==> src/rtl/countdown_timer_pkg.sv <==
// Shared definitions for the loadable countdown timer: FSM state encoding and width.
package countdown_timer_pkg;

  localparam int STATE_W = 2;

  typedef enum logic [STATE_W-1:0] {
    IDLE   = 2'b00,
    LOADED = 2'b01,
    RUN    = 2'b10,
    DONE   = 2'b11
  } state_e;

endpackage

==> src/rtl/countdown_timer_if.sv <==
// Control/status bundle of the countdown timer; the master drives commands,
// the slave (the timer) returns count, status and debug state.
interface countdown_timer_if
  import countdown_timer_pkg::*;
#(
  parameter int WIDTH = 4
);

  logic               enable;
  logic               load;
  logic [WIDTH-1:0]   load_value;
  logic               start;
  logic               abort;
  logic               ack;
  logic [WIDTH-1:0]   counter_out;
  logic               busy;
  logic               done;
  logic [STATE_W-1:0] state_out;

  modport master (
    output enable, load, load_value, start, abort, ack,
    input  counter_out, busy, done, state_out
  );

  modport slave (
    input  enable, load, load_value, start, abort, ack,
    output counter_out, busy, done, state_out
  );

endinterface

==> src/rtl/countdown_timer.sv <==
// Loadable down-counter with terminal-count flag; optional auto-reload turns it
// into a periodic tick source with a one-cycle done pulse.
module countdown_timer
  import countdown_timer_pkg::*;
#(
  parameter int WIDTH       = 4,
  parameter bit AUTO_RELOAD = 1'b0
) (
  input logic               clock,
  input logic               reset,
  countdown_timer_if.slave  bus
);

  localparam logic [WIDTH-1:0] CNT_ONE = WIDTH'(1);

  state_e           state_q, state_d;
  logic [WIDTH-1:0] count_q, count_d;
  logic [WIDTH-1:0] reload_q, reload_d;
  logic             done_q, done_d;

  // Next-state logic; priority is abort > load > start > ack > enable.
  always_comb begin
    state_d  = state_q;
    count_d  = count_q;
    reload_d = reload_q;
    done_d   = done_q;

    if (bus.abort) begin
      state_d = IDLE;
      done_d  = 1'b0;
    end else begin
      unique case (state_q)
        IDLE: begin
          if (bus.load) begin
            count_d  = bus.load_value;
            reload_d = bus.load_value;
            state_d  = LOADED;
          end
        end

        LOADED: begin
          if (bus.load) begin
            count_d  = bus.load_value;
            reload_d = bus.load_value;
          end else if (bus.start) begin
            if (count_q == '0) begin
              state_d = DONE;
              done_d  = 1'b1;
            end else begin
              state_d = RUN;
            end
          end
        end

        RUN: begin
          // In auto-reload mode done is a single-cycle pulse, so drop it by default.
          done_d = 1'b0;
          if (bus.enable) begin
            if (count_q != CNT_ONE) begin
              count_d = count_q - CNT_ONE;
            end else if (AUTO_RELOAD) begin
              count_d = reload_q;
              done_d  = 1'b1;
            end else begin
              count_d = '0;
              state_d = DONE;
              done_d  = 1'b1;
            end
          end
        end

        DONE: begin
          if (bus.load) begin
            count_d  = bus.load_value;
            reload_d = bus.load_value;
            done_d   = 1'b0;
            state_d  = LOADED;
          end else if (bus.ack) begin
            done_d  = 1'b0;
            state_d = IDLE;
          end
        end

        default: begin
          state_d = IDLE;
          done_d  = 1'b0;
        end
      endcase
    end
  end

  // NOTE: sequential state uses non-blocking assignments so every flop samples
  // the pre-edge values; reset is synchronous, so it lives inside the clocked branch.
  always_ff @(posedge clock) begin
    if (reset) begin
      state_q  <= IDLE;
      count_q  <= '0;
      reload_q <= '0;
      done_q   <= 1'b0;
    end else begin
      state_q  <= state_d;
      count_q  <= count_d;
      reload_q <= reload_d;
      done_q   <= done_d;
    end
  end

  assign bus.counter_out = count_q;
  assign bus.done        = done_q;
  assign bus.busy        = (state_q == RUN);
  assign bus.state_out   = state_q;

endmodule

==> src/flat_wrapper.sv <==
// flat-port wrapper written by rule: the top's interface ports become plain ports
module countdown_timer_flat import countdown_timer_pkg::*;
#(
  parameter int WIDTH       = 4,
  parameter bit AUTO_RELOAD = 1'b0
)
  (clock, reset, bus_enable, bus_load, bus_load_value, bus_start, bus_abort, bus_ack, bus_counter_out, bus_busy, bus_done, bus_state_out);
  countdown_timer_if #(.WIDTH(WIDTH)) bus_i ();
  input logic clock;
  input logic reset;
  input wire logic [$bits(bus_i.enable)-1:0] bus_enable;
  input wire logic [$bits(bus_i.load)-1:0] bus_load;
  input wire logic [$bits(bus_i.load_value)-1:0] bus_load_value;
  input wire logic [$bits(bus_i.start)-1:0] bus_start;
  input wire logic [$bits(bus_i.abort)-1:0] bus_abort;
  input wire logic [$bits(bus_i.ack)-1:0] bus_ack;
  output wire logic [$bits(bus_i.counter_out)-1:0] bus_counter_out;
  output wire logic [$bits(bus_i.busy)-1:0] bus_busy;
  output wire logic [$bits(bus_i.done)-1:0] bus_done;
  output wire logic [$bits(bus_i.state_out)-1:0] bus_state_out;
  assign bus_i.enable = bus_enable;
  assign bus_i.load = bus_load;
  assign bus_i.load_value = bus_load_value;
  assign bus_i.start = bus_start;
  assign bus_i.abort = bus_abort;
  assign bus_i.ack = bus_ack;
  assign bus_counter_out = bus_i.counter_out;
  assign bus_busy = bus_i.busy;
  assign bus_done = bus_i.done;
  assign bus_state_out = bus_i.state_out;
  countdown_timer #(.WIDTH(WIDTH), .AUTO_RELOAD(AUTO_RELOAD)) u_core (.clock(clock), .reset(reset), .bus(bus_i));
endmodule
==> config.mk <==
export PLATFORM = ihp-sg13g2
export DESIGN_NAME = countdown_timer_flat
export DESIGN_NICKNAME = d
export VERILOG_FILES = /design/src/rtl/countdown_timer_pkg.sv /design/src/rtl/countdown_timer_if.sv /design/src/rtl/countdown_timer.sv /design/src/flat_wrapper.sv
export SDC_FILE = /design/constraint.sdc
export NUM_CORES = 1
export LEC_CHECK = 0
export BUFFER_PORTS_ARGS = -buffer_cell sg13g2_buf_4
export CORE_AREA = 20 20 83 86
export DETAILED_ROUTE_END_ITERATION = 7
export DIE_AREA = 0 0 103 106
export GPL_ROUTABILITY_DRIVEN = 0
export GPL_TIMING_DRIVEN = 0
export PLACE_DENSITY = 0.43
export RECOVER_POWER = 25
export SLEW_MARGIN = 10
export SYNTH_ARGS = -nofsm -noshare
export SYNTH_HDL_FRONTEND = slang
export SYNTH_SLANG_ARGS = --single-unit
export TNS_END_PERCENT = 5
==> constraint.sdc <==
create_clock -name clock -period 2.4 [get_ports clock]
set_input_delay 0.48 -clock clock [delete_from_list [all_inputs] [get_ports clock]]
set_output_delay 0.48 -clock clock [all_outputs]
set_load 0.1 [all_outputs]
==> impl_metrics.tcl, run 1 <==
set metrics [dict create \
    status "finished clean" \
    vias 480 \
    max_freq_ghz 0.741 \
    min_period_ns 1.35 \
    start_util 0.232 \
    wirelength_um 2020 \
    syn_area_um2 875 \
    hold_class "flip-flop to flip-flop" \
    std_cell_rows 16 \
    final_cell_area_um2 1210 \
    relSlewSlack 0.899 \
    n_tap_cell 0 \
    cp_num_buf_inv 2 \
    final_layout_size_suffix_gt1_frac 0.303 \
    clock_path_buffers 2 \
    syn_inst 61 \
    post-route-period-util 0.563 \
    antenna_found_initial 0 \
    grt_pass1_wl_um 3230 \
    coreArea_um2 3770 \
    skew_ns 0.00834 \
    die_h_um 106 \
    dpl_worst_slack_ns 1.22 \
    antenna_left 0 \
    worst_pin_slew_ns 0.252 \
    crit_arrival_ns 0.87 \
    path_class "flip-flop to output port" \
    hold_viol_final 0 \
    metal4_usage 0 \
    endpoint_kind "output port" \
    metal3_usage 0.0428 \
    final_nets 101 \
    cap_violations 0 \
    cts_setup_buffers 0 \
    rsz0062_at_grt "no" \
    io_buffers 18 \
    metal2_usage 0.0726 \
    fin_util 0.321 \
    vdd_drop_max_mv 0.912 \
    htree_levels 1 \
    worstReg2RegEnd "u_core.bus.counter_out[1]$_SDFFE_PP0P_" \
    drv_slew 0 \
    worstRegToRegCells 5 \
    min_to "u_core.bus.counter_out[3]$_SDFFE_PP0P_" \
    cts-root-buf "buf_2" \
    holdPathStages 2 \
    slowest_stage "dfrbpq_1" \
    grt_usage 0.0277 \
    area_delta_synth_final_pct 38.6 \
    dpl_cell_area_um2 1180 \
    syn_area_per_cell_um2 14.3 \
    drtIter0Drc 18 \
    antenna_cells 0 \
    hp-start "u_core.bus.counter_out[3]$_SDFFE_PP0P_" \
    post-dp-hpwl_um 1610 \
    cts_resized 0 \
    setup_viol 0 \
    ys_seq_area_frac 0.392 \
    drtPass1Iterations 4 \
    drc 0 \
    tns_ns 0 \
    grt_pass1_vias 514 \
    ys_seq_elements 7 \
    ios 19 \
    power.leakage_nw 164 \
    drt-wirelength-per-cell_um 22.7 \
    powerDensity_nw_per_um2 228 \
    clk_pin_slew_worst_paths_ns 0.05 \
    path_cells "nand2b_2 > inv_4 > buf_4" \
    cts_buffers 3 \
    hold_buffers 0 \
    r2r_start "u_core.bus.state_out[0]$_SDFFE_PP0P_" \
    fp.dieW_um 103 \
    clkLatencyLatePin_ns 0.16 \
    avgViaCountPerCell 5.39 \
    gr-max-usage-layer "Metal2" \
    synth_cell_types 18 \
    rrSetupSlack_ns 1.35 \
    max_stage_delay_ns 0.24 \
    cts_sinks 7 \
    grt_max_degree 9 \
    cp.required_ns 1.92 \
    start_kind "flip-flop" \
    fin_ws_ns 1.05 \
    cp_top_family "buffers and inverters" \
    cts_tree "built" \
    cp_max_fo 7 \
    drv_fanout 0 \
    die-area_um2 10900 \
    ys_warn_count 1 \
    grt_overflow 0 \
    power_w 0.000276 \
]
per-stage QoR:
stage | hold slack (ns) | std cells
6_report | 0.350 | 89
5_1_grt | 0.373 | 89
4_1_cts | 0.360 | 89
3_5_place_dp | 0.345 | 85
3_3_place_gp | 0.343 | 85
2_1_floorplan | 0.533 | 67
metal layers:
layer	wire (µm)	share of wire	vias up
Metal5	0	0	-
Metal4	9	0.0045	0
Metal3	978	0.49	4
Metal2	1030	0.51	209
Metal1	-	-	267
sequential cells by signal, summed over array words and instances (netlist names):
register	flops
u_core.bus.done	1
u_core.bus.counter_out	4
u_core.bus.state_out	2
worst min-delay path, stage by stage, from the launching register on:
cell,delay (ns)
dfrbpq_1,0.21
o21ai_1,0.05
a21oi_1,0.06
cell usage in the layout, fill, tap and decap left out, types with 2 or more instances in the layout:
master / n
nand2_1: 5
nand2b_1: 2
nor2b_1: 5
tiehi: 7
a221oi_1: 2
buf_2: 3
a21oi_1: 6
nor4_1: 2
dfrbpq_1: 7
mux2_2: 5
nor2_1: 8
buf_4: 17
nor3_1: 2
o21ai_1: 8
inv_1: 4
how the worst max path moves through the flow:
stage	slack [ns]	cells past startpoint	from	endpoint
2_1_floorplan	1.00	5	u_core.bus.state_out[1]$_SDFFE_PP0P_	u_core.bus.counter_out[1]$_SDFFE_PP0P_
3_3_place_gp	1.22	3	u_core.bus.state_out[0]$_SDFFE_PP0P_	bus_busy
3_5_place_dp	1.22	3	u_core.bus.state_out[1]$_SDFFE_PP0P_	bus_busy
4_1_cts	1.03	3	u_core.bus.state_out[1]$_SDFFE_PP0P_	bus_busy
5_1_grt	0.96	3	u_core.bus.state_out[1]$_SDFFE_PP0P_	bus_busy
6_report	1.05	3	u_core.bus.state_out[0]$_SDFFE_PP0P_	bus_busy
where the power goes:
part           internal (W)  total (W)  switching, W
logic             0.0000225  0.0000537     0.0000312
clock network     0.0000260  0.0000553     0.0000292
registers          0.000163   0.000167    0.00000415
cell type report:
| class | count | area (µm²) |
|---|---|---|
| Fill cell | 267 | 2560 |
| Multi-Input combinational cell | 49 | 497 |
| Sequential cell | 7 | 343 |
| Timing Repair Buffer | 18 | 261 |
| Tie cell | 7 | 50.8 |
| Clock buffer | 3 | 27.2 |
| Inverter | 4 | 27.2 |
| Clock inverter | 1 | 5.44 |
logic make-up after synthesis:
| family | share of synthesized area |
|---|---|
| other | 0.00830 |
| DFF | 0.392 |
| buffers and inverters | 0.0311 |
| muxes | 0.114 |
| and+or+nand+nor | 0.263 |
| AOI/OAI and AO/OA | 0.191 |
synth_stat cells:
cell	instances	area share
inv_1	3	0.019
mux2_2	5	0.11
inv_4	1	0.012
nand2b_2	1	0.017
nor2b_1	5	0.052
o21ai_1	8	0.083
nor4_1	2	0.025
nor3_1	2	0.021
a21oi_1	6	0.062
a22oi_1	1	0.012
nand3_1	1	0.010
tiehi	1	0.0083
nand2_1	5	0.041
nor2_1	8	0.066
nand2b_1	2	0.021
dfrbpq_1	7	0.39
a221oi_1	2	0.033
or2_1	1	0.010
Note: power is estimated with default switching activity, not from simulation.
==> run 2: changes to the inputs <==
clock period = 1.4 ns   (was 2.4 ns; I/O delays follow)
==> impl_metrics.tcl, run 2 (synthesis results as in run 1) <==
set metrics [dict create \
    worst_pin_slew_ns 0.419 \
    final_cell_area_um2 1200 \
    placed_cells 85 \
    final_common_cell "buf_4" \
    io_buffers 18 \
    antenna_found_initial 0 \
    cp_num_buf_inv 2 \
    drc 0 \
    power.leakage_nw 165 \
    antenna_left 0 \
    drtPass1Iterations 4 \
    avgViaCountPerCell 5.38 \
    slowest_stage "dfrbpq_1" \
    wirelength_um 2010 \
    tns_ns 0 \
    final_layout_size_suffix_gt1_frac 0.292 \
    clock_path_buffers 2 \
    start_util 0.232 \
    fp.dieW_um 103 \
    layout_common_cells "buf_4, nor2_1, o21ai_1" \
    ff_latch_area_um2 343 \
    crit_arrival_ns 0.87 \
    cts_buffers 3 \
    vias 479 \
    cap_violations 0 \
    dpl_cell_area_um2 1180 \
    multi_input_area_um2 497 \
    htree_levels 1 \
    ios 19 \
    cp.required_ns 1.12 \
    setup_viol 0 \
    hold_viol_final 0 \
    cts_tree "built" \
    hp-start "bus_abort" \
    skew_ns 0.00839 \
    cts_resized 0 \
    hold_buffers 0 \
    grt_pass1_vias 514 \
    drv_slew 0 \
    r2r_start "u_core.bus.state_out[0]$_SDFFE_PP0P_" \
    cp_max_fo 7 \
    rsz0062_at_grt "no" \
    drv_fanout 0 \
    std_cell_rows 16 \
    n_tap_cell 0 \
    fin_cells 89 \
    post-dp-hpwl_um 1610 \
    fillers 269 \
    start_kind "flip-flop" \
    hold_class "input port to flip-flop" \
    largest_register_ff_count 4 \
    status "finished clean" \
    cp_top_family "buffers and inverters" \
    final_nets 101 \
    wl_metal3_um 974 \
    vdd_drop_max_mv 1.47 \
    max_freq_ghz 0.868 \
    cts_setup_buffers 0 \
    area_delta_synth_final_pct 36.9 \
    clk_pin_slew_worst_paths_ns 0.05 \
    die_h_um 106 \
    die-area_um2 10900 \
    powerDensity_nw_per_um2 394 \
    coreArea_um2 3770 \
    grt_max_degree 9 \
    cts-root-buf "buf_2" \
    max_stage_delay_ns 0.24 \
    wl_metal2_um 1030 \
    relSlewSlack 0.833 \
    grt_pass1_wl_um 3230 \
    grt_usage 0.0277 \
    drt-wirelength-per-cell_um 22.6 \
    cts_sinks 7 \
    wl_metal4_um 9 \
    clkLatencyLatePin_ns 0.16 \
    path_class "flip-flop to output port" \
    path_cells "nand2b_2 > inv_4 > buf_4" \
    grt_overflow 0 \
    post-route-period-util 0.823 \
    crit_start "u_core.bus.state_out[0]$_SDFFE_PP0P_" \
    drtIter0Drc 17 \
    min_period_ns 1.15 \
    endpoint_kind "output port" \
    antenna_cells 0 \
]
[run 2: changes by cell type in the layout (fill, tap and decap cells not counted), sizes merged]
cell	delta
buf	+1
dlygate4sd2	-1
[run 2: per-layer routing]
| layer | share of wire | track usage | up-vias |
|---|---|---|---|
| Metal1 | - | - | 267 |
| Metal2 | 0.51 | 0.0726 | 208 |
| Metal3 | 0.48 | 0.0428 | 4 |
| Metal4 | 0.0045 | 0 | 0 |
| Metal5 | 0 | 0 | - |
[run 2: worst register-to-register path: stages (launching register included)]
cell and delay [ns]:
dfrbpq_1 0.24, nand2b_2 0.20, inv_4 0.09, mux2_2 0.21, o21ai_1 0.11, a21oi_1 0.08
[run 2: worst paths after layout]
path / end / slack [ns] / cells after the start
min reg2reg: u_core.bus.counter_out[3]$_SDFFE_PP0P_ / 0.34 / 2
max: bus_busy / 0.25 / 3
max reg2reg: u_core.bus.counter_out[1]$_SDFFE_PP0P_ / 0.35 / 5
min: u_core.bus.state_out[1]$_SDFFE_PP0P_ / 0.27 / 2
[run 2: cell type report]
class | count | share of cell area
inverter | 4 | 0.0227
timing repair buffer | 18 | 0.206
clock buffer | 3 | 0.0227
clock inverter | 1 | 0.00455
sequential | 7 | 0.286
multi-input combinational | 49 | 0.415
tie | 7 | 0.0424
[run 2: through the flow]
step / hold WS, ns / power (W) / util / worst slack (ns)
final: 0.274 / 0.000471 / 0.317 / 0.248
after global routing: 0.262 / 0.000495 / 0.317 / 0.162
after CTS: 0.270 / 0.000478 / 0.321 / 0.231
after detailed placement: 0.345 / 0.000383 / 0.313 / 0.363
after global placement: 0.343 / 0.000383 / 0.313 / 0.352
after floorplan: 0.333 / 0.000347 / - / 0.00329
[run 2: where the power goes]
part | switching (W) | internal, W | total, W
clock | 0.0000500 | 0.0000445 | 0.0000947
sequential | 0.00000700 | 0.000279 | 0.000286
combinational | 0.0000534 | 0.0000375 | 0.0000909
total | 0.000110 | 0.000361 | 0.000471
